File: src/rtl/pc_adjust.sv
// -----------------------------------------------------------------------------
// pc_adjust : next-program-counter selector for the 16-bit RISC core.
//
// Produces a registered next PC from the current PC and a jump operand:
//   select = 2'b00 : PC + 1               (sequential, wraps 0xFFFF -> 0x0000)
//   select = 2'b01 : jumpAddr             (absolute jump, optional call push)
//   select = 2'b10 : PC + jumpAddr        (relative, jumpAddr is two's-complement)
//   select = 2'b11 : return (stack build) or hold (no-stack build)
//
// Optional feature macro: PCADJUST_RAS_EN
//   defined   : RAS_DEPTH-entry circular LIFO return-address stack is built.
//   undefined : no storage; select=11 holds, ras_empty=1, ras_full=0.
//
// Ports:
//   clk        in   1   rising-edge clock
//   rst_n      in   1   asynchronous active-low reset
//   en         in   1   update enable; 0 stalls every piece of state
//   PC         in  16   current program counter
//   jumpAddr   in  16   absolute target or relative offset
//   select     in   2   target source (see above)
//   call       in   1   with select=01, push PC+1 (stack build only)
//   adjustedPC out 16   registered next PC
//   ras_empty  out  1   stack holds no entries
//   ras_full   out  1   stack holds RAS_DEPTH entries
// -----------------------------------------------------------------------------
module pc_adjust #(
  parameter int RAS_DEPTH = 4
) (
  input  logic        clk,
  input  logic        rst_n,
  input  logic        en,
  input  logic [15:0] PC,
  input  logic [15:0] jumpAddr,
  input  logic [1:0]  select,
  input  logic        call,
  output logic [15:0] adjustedPC,
  output logic        ras_empty,
  output logic        ras_full
);

  logic [15:0] r_pc;
  logic [15:0] w_nxt;
  logic [15:0] w_seq;

  assign w_seq      = PC + 16'd1;
  assign adjustedPC = r_pc;

`ifdef PCADJUST_RAS_EN
  localparam int          PW      = $clog2(RAS_DEPTH);
  localparam logic [PW:0] DEPTH_C = (PW+1)'(RAS_DEPTH);

  // r_ptr is the next write slot; the top of stack sits one slot below it.
  // It wraps modulo RAS_DEPTH, so a push when full overwrites the oldest entry.
  logic [15:0]   r_stack [RAS_DEPTH];
  logic [PW-1:0] r_ptr;
  logic [PW:0]   r_count;
  logic          r_empty;
  logic          r_full;

  logic          w_push;
  logic          w_pop;
  logic [PW-1:0] w_top_idx;
  logic [PW-1:0] w_ptr_nxt;
  logic [PW:0]   w_cnt_nxt;

  assign w_top_idx = r_ptr - {{(PW-1){1'b0}}, 1'b1};
  assign ras_empty = r_empty;
  assign ras_full  = r_full;

  // Next-PC select plus push/pop decode.
  always_comb begin
    w_nxt  = w_seq;
    w_push = 1'b0;
    w_pop  = 1'b0;
    case (select)
      2'b00: w_nxt = w_seq;
      2'b01: begin
        w_nxt  = jumpAddr;
        w_push = call;
      end
      2'b10: w_nxt = PC + jumpAddr;
      2'b11: begin
        if (r_count != {(PW+1){1'b0}}) begin
          w_nxt = r_stack[w_top_idx];
          w_pop = 1'b1;
        end else begin
          w_nxt = w_seq;
        end
      end
      default: w_nxt = w_seq;
    endcase
  end

  // Stack pointer and occupancy update; occupancy saturates at RAS_DEPTH.
  always_comb begin
    w_ptr_nxt = r_ptr;
    w_cnt_nxt = r_count;
    if (w_push) begin
      w_ptr_nxt = r_ptr + {{(PW-1){1'b0}}, 1'b1};
      if (r_count == DEPTH_C) begin
        w_cnt_nxt = r_count;
      end else begin
        w_cnt_nxt = r_count + {{PW{1'b0}}, 1'b1};
      end
    end else if (w_pop) begin
      w_ptr_nxt = w_top_idx;
      w_cnt_nxt = r_count - {{PW{1'b0}}, 1'b1};
    end else begin
      w_ptr_nxt = r_ptr;
      w_cnt_nxt = r_count;
    end
  end

  // Stack control state and registered flags.
  always_ff @(posedge clk or negedge rst_n) begin
    if (!rst_n) begin
      r_ptr   <= {PW{1'b0}};
      r_count <= {(PW+1){1'b0}};
      r_empty <= 1'b1;
      r_full  <= 1'b0;
    end else if (en) begin
      r_ptr   <= w_ptr_nxt;
      r_count <= w_cnt_nxt;
      r_empty <= (w_cnt_nxt == {(PW+1){1'b0}});
      r_full  <= (w_cnt_nxt == DEPTH_C);
    end else begin
      r_ptr   <= r_ptr;
      r_count <= r_count;
      r_empty <= r_empty;
      r_full  <= r_full;
    end
  end

  // Stack storage; contents are only meaningful below r_count, so no reset.
  always_ff @(posedge clk) begin
    if (en && w_push) begin
      r_stack[r_ptr] <= w_seq;
    end
  end
`else
  logic w_unused_call;
  logic [$clog2(RAS_DEPTH):0] w_unused_depth;

  assign w_unused_call  = call;
  assign w_unused_depth = '0;
  assign ras_empty      = 1'b1;
  assign ras_full       = 1'b0;

  // Next-PC select; without a stack, select=11 holds the current value.
  always_comb begin
    w_nxt = w_seq;
    case (select)
      2'b00:   w_nxt = w_seq;
      2'b01:   w_nxt = jumpAddr;
      2'b10:   w_nxt = PC + jumpAddr;
      2'b11:   w_nxt = r_pc;
      default: w_nxt = w_seq;
    endcase
  end
`endif

  // Output PC register.
  always_ff @(posedge clk or negedge rst_n) begin
    if (!rst_n) begin
      r_pc <= 16'h0000;
    end else if (en) begin
      r_pc <= w_nxt;
    end else begin
      r_pc <= r_pc;
    end
  end

endmodule

File: config.mk
export PLATFORM = ihp-sg13g2
export DESIGN_NAME = pc_adjust
export DESIGN_NICKNAME = d
export VERILOG_FILES = /design/src/rtl/pc_adjust.sv
export SDC_FILE = /design/constraint.sdc
export NUM_CORES = 1
export LEC_CHECK = 0
export BUFFER_PORTS_ARGS = -buffer_cell sg13g2_buf_4
export CAP_MARGIN = 0
export CELL_PAD_IN_SITES_DETAIL_PLACEMENT = 1
export CELL_PAD_IN_SITES_GLOBAL_PLACEMENT = 1
export CORE_ASPECT_RATIO = 2
export CORE_MARGIN = 20
export CORE_UTILIZATION = 35
export CTS_CLUSTER_DIAMETER = 150
export DETAILED_ROUTE_END_ITERATION = 8
export GPL_TIMING_DRIVEN = 0
export PLACE_DENSITY = 0.69
export SLEW_MARGIN = 10
export SYNTH_ARGS = -nofsm -noshare
export SYNTH_HDL_FRONTEND = slang
export SYNTH_SLANG_ARGS = --single-unit
File: constraint.sdc
create_clock -name clk -period 4.8 [get_ports clk]
set_input_delay 0.48 -clock clk [delete_from_list [all_inputs] [get_ports clk]]
set_output_delay 0.48 -clock clk [all_outputs]
set_load 0.005 [all_outputs]
---- After elaboration in Yosys (flattened, before gate mapping) ----
Index checks and enable logic that the tools add are counted.
cells by class
  add/subtract/negate cells ............... 2
  equal/unequal tests ..................... 3
  muxes and demuxes ....................... 1
  bitwise operators ....................... 1
  reductions and logical operators ........ 2
operator list
  operator                                                               count
  16-bit one-hot mux with 3 select lines                                 1
  16-bit by 1-bit adder with 16-bit output, second input constant        1
  16-bit adder                                                           1
  2-bit equality test, second input constant                             2
  2-bit by 1-bit equality test with 1-bit output, second input constant  1
  2-bit logical NOT                                                      1
  2-bit AND reduction                                                    1
  1-bit NOT                                                              1
word-level totals
  register bits after elaboration ......... 16
  input bits .............................. 38
  output and inout port bits .............. 18
  word-level logic and storage cells ...... 10

---- Logic depth before layout (Yosys ltp) ----
  depth after elaboration ................. 3
  depth in mapped cells ................... 16
  gate-level depth less buffers ........... 14

---- Worst setup path before layout ----
OpenSTA, ideal clock, no wires.
  path kind ............................... input to register
  from .................................... input select[0]
  to ...................................... register r_pc[12] (netlist: adjustedPC[12])
  setup time .............................. 128 ps
  arrival ................................. 2327 ps
  setup slack ............................. 2345 ps
  stages .................................. 15
  path buffers ............................ 2
  path through ............................ buf_8 -> or2_1 -> buf_4 -> nand3_1 -> nand3_1 -> a22oi_1 -> o21ai_1 -> a22oi_1 -> o21ai_1 -> o21ai_1 -> a21oi_1 -> a221oi_1 -> xor2_1 -> mux2_1 -> o21ai_1
between the ends
  word-level cells in the longest chain between the ends .. 3
  elaborated cells on any way between the ends .. 7
  those cells by class .................... eq/ne: 3; mux: 1; bitwise: 1; reduce/logical: 2
ends and longest elaborated chain
  item                                                                                            line  source
  start, declared                                                                                 34    input logic [1:0] select,
  parallel branches: the longest is 3 deep, another holds 16-bit one-hot mux with 3 select lines  -
  end signal, assigned                                                                            167   r_pc <= w_nxt;
  end signal, assigned                                                                            169   r_pc <= r_pc;
  end, declared                                                                                   41    logic [15:0] r_pc;
Parallel ways; which one is timed is not known.
A chain may end at the register's enable or synchronous reset.

---- Worst setup path in the final report ----
Ends and elaborated chain as after synthesis.

==> impl_metrics.env <==
export IMPL_run_status="complete, no violations"
export IMPL_max_freq_ghz=0.324
export IMPL_setup_tns_ps=0
export IMPL_crit_type="input port to flip-flop"
export IMPL_cts_htree_levels=2
export IMPL_p_int_mw=0.365
export IMPL_fin_crit_sh_pct=64.2
export IMPL_coreArea_sq_um=10100
export IMPL_grt_max_degree=9
export IMPL_track_usage_pct=7.49
export IMPL_crit_chain="buf_8 > buf_1 > or2_1 > buf_4 > buf_1 > nand3_1 > nand3_1 > a22oi_1 > o21ai_1 > a22oi_1 > o21ai_1 > o21ai_1 > a21oi_1 > a221oi_1 > xor2_1 > mux2_1 > o21ai_1"
export IMPL_crit_required_ps=4810
export IMPL_num_tap_cells=0
export IMPL_root_buffer="buf_8"
export IMPL_crit_slowest_cell="a22oi_1"
export IMPL_grt_pass1_wl_um=17000
export IMPL_post_cts_resized=0
export IMPL_yosys_warnings=1
export IMPL_drc=0
export IMPL_ys_types=30
export IMPL_rows=37
export IMPL_cp_buffers_inverters=4
export IMPL_p_per_area_nw_per_um2=110
export IMPL_slew_viol_final=0
export IMPL_syn_avg_cell_area_sq_um=11.1
export IMPL_dp_cells=400
export IMPL_finalSetupViolCount=0
export IMPL_switchingPower_mw=0.141
export IMPL_via_per_inst=6.44
export IMPL_syn_inst=333
export IMPL_min_period_ps=3080
export IMPL_p_sw_share_pct=27.9
export IMPL_n_antenna_cell=0
export IMPL_first_pass_iters=4
export IMPL_critical_path_top_delay_family="compound AO/OA/AOI/OAI gates"
export IMPL_largest_reg_flops=16
export IMPL_die_area_sq_um=20900
export IMPL_antenna_found_initial=0
export IMPL_ant_nets=0
export IMPL_mostFrequentLayoutCells="o21ai_1, buf_4, nand2_1"
export IMPL_layout_commonest_cell="o21ai_1"
export IMPL_drv_fanout=0
export IMPL_port_buffers=45
export IMPL_die_w_um=113
export IMPL_num_fill_cells=807
export IMPL_max_stage_delay_ps=290
export IMPL_total_power_mw=0.507
export IMPL_cts_tree="done"
export IMPL_gp_congestion=0.501
export IMPL_slew_headroom_pct=83.3
export IMPL_drt_total_wl_um=11100
export IMPL_combinationalPowerShare_pct=34.3
export IMPL_start_kind="input port"
export IMPL_postCtsSetupRepairBufs=0
export IMPL_skew_ps=0
export IMPL_drive_gt1_share_pct=14.1
export IMPL_fin_cells=405
export IMPL_ir_drop_mv=0.375
export IMPL_leakage_nw=325
export IMPL_postCtsHoldBufs=0
export IMPL_cts_sinks=16
export IMPL_synth_nets=371
export IMPL_grt_overflow_total=0
export IMPL_ys_ff_latch=16
export IMPL_pwr_share_clk_pct=22.9
export IMPL_hp_class="flip-flop to flip-flop"
export IMPL_path_common_cell="o21ai_1"
export IMPL_clk_path_buf_depth=2
export IMPL_hold_viol=0
export IMPL_crit_fanout=8
export IMPL_clk_pin_slew_ps=20
export IMPL_post_drt_wl_per_cell_um=27.4
export IMPL_io_pins=56
export IMPL_register_area_sq_um=784
export IMPL_first_iter_violations=203
export IMPL_crit_path_end_kind="flip-flop"
export IMPL_multi_input_area_sq_um=2560
export IMPL_post_route_util_pct=45.6
export IMPL_numCtsBuffers=5
export IMPL_fin_nets=445
export IMPL_area_growth_pct=25.2
export IMPL_vias=2608
export IMPL_die_y_um=185
export IMPL_hpwl_um=9310
export IMPL_clock_latency_ps=140
export IMPL_seqPwrFrac_pct=42.8
export IMPL_tightest_slew_ps=418
export IMPL_arrival_ps=3090
export IMPL_netlist_area_sq_um=3690
export IMPL_max_cap_violations=0
export IMPL_grt_pass1_vias=2556
export IMPL_ys_seq_area_share_pct=21.2
export IMPL_rsz0062_at_grt="false"
export IMPL_start_util_pct=36.4
==> Yosys cell counts <==
library cell / instances / area share (%)
nand3_1: 26 / 6.4
inv_1: 27 / 4.0
nor3_2: 2 / 0.88
or3_1: 2 / 0.69
nand3b_1: 5 / 1.7
buf_1: 18 / 3.5
nor3_1: 5 / 1.2
nor4_1: 1 / 0.29
buf_8: 1 / 0.64
a221oi_1: 7 / 2.8
nand4_1: 10 / 2.9
a21o_1: 4 / 1.4
tielo: 1 / 0.20
nand2_1: 45 / 8.8
nor4_2: 1 / 0.59
buf_4: 1 / 0.39
nor2_1: 25 / 4.9
mux2_1: 2 / 0.98
and2_1: 8 / 2.0
or2_1: 4 / 0.98
a22oi_1: 19 / 5.6
tiehi: 1 / 0.20
buf_2: 2 / 0.49
dfrbpq_1: 16 / 21
xnor2_1: 12 / 4.7
xor2_1: 4 / 1.6
a21oi_1: 15 / 3.7
nand2b_1: 1 / 0.25
o21ai_1: 65 / 16
and3_1: 3 / 1.0
==> worst reg2reg max path, stage by stage (launching register included) <==
cell and delay [ps]:
dfrbpq_1 180, inv_1 60, o21ai_1 90, a22oi_1 100
o21ai_1 60
==> per-layer routing <==
layer,wire (um),up-vias,global-route usage (%)
Metal1,-,1334,-
Metal2,6590,1212,22.4
Metal3,4000,62,8.76
Metal4,504,0,0.625
Metal5,0,-,0
==> metrics by stage <==
stage	area [sq um]	setup WS, ps	hold slack (ps)
2_1_floorplan	3690	2350	292
5_1_grt	4620	1430	320
6_report	4620	1720	308
3_3_place_gp	4350	1890	302
3_5_place_dp	4510	1590	304
4_1_cts	4620	1730	310
==> final cells by class <==
type / count / area share [%]
Multi-Input combinational cell: 266 / 55.4
Timing Repair Buffer: 67 / 17.6
Sequential cell: 16 / 16.9
Buffer: 22 / 4.04
Inverter: 27 / 3.18
Clock buffer: 5 / 2.55
Tie cell: 2 / 0.314
==> path summary, 6_finish.rpt <==
check | from | endpoint | slack, ps | depth (start not counted)
worst max-delay path | select[0] | adjustedPC[12] | 1720 | 17
worst min-delay path | adjustedPC[1] | adjustedPC[1] | 310 | 1
worst max register to register | adjustedPC[2] | adjustedPC[2] | 4170 | 4
worst min register to register | adjustedPC[1] | adjustedPC[1] | 310 | 1
max in group asynchronous | rst_n | adjustedPC[12] | 3680 | 3
min in group asynchronous | rst_n | adjustedPC[1] | 530 | 1
==> kinds of logic after synthesis <==
logic type      synth area share, %
buf+inv                        9.04
mux                           0.983
flops                          21.2
other cells                   0.393
compound gates                 29.4
xor+xnor                       6.29
simple gates                   32.7
==> power groups by stage <==
stage	Combinational [mW]	Clock, mW	Sequential (mW)
floorplan	0.0927	0	0.216
global placement	0.166	0	0.219
detailed placement	0.175	0	0.218
CTS	0.175	0.116	0.217
global route	0.193	0.122	0.219
finish	0.174	0.116	0.217
(Power assumes the default switching activity.)
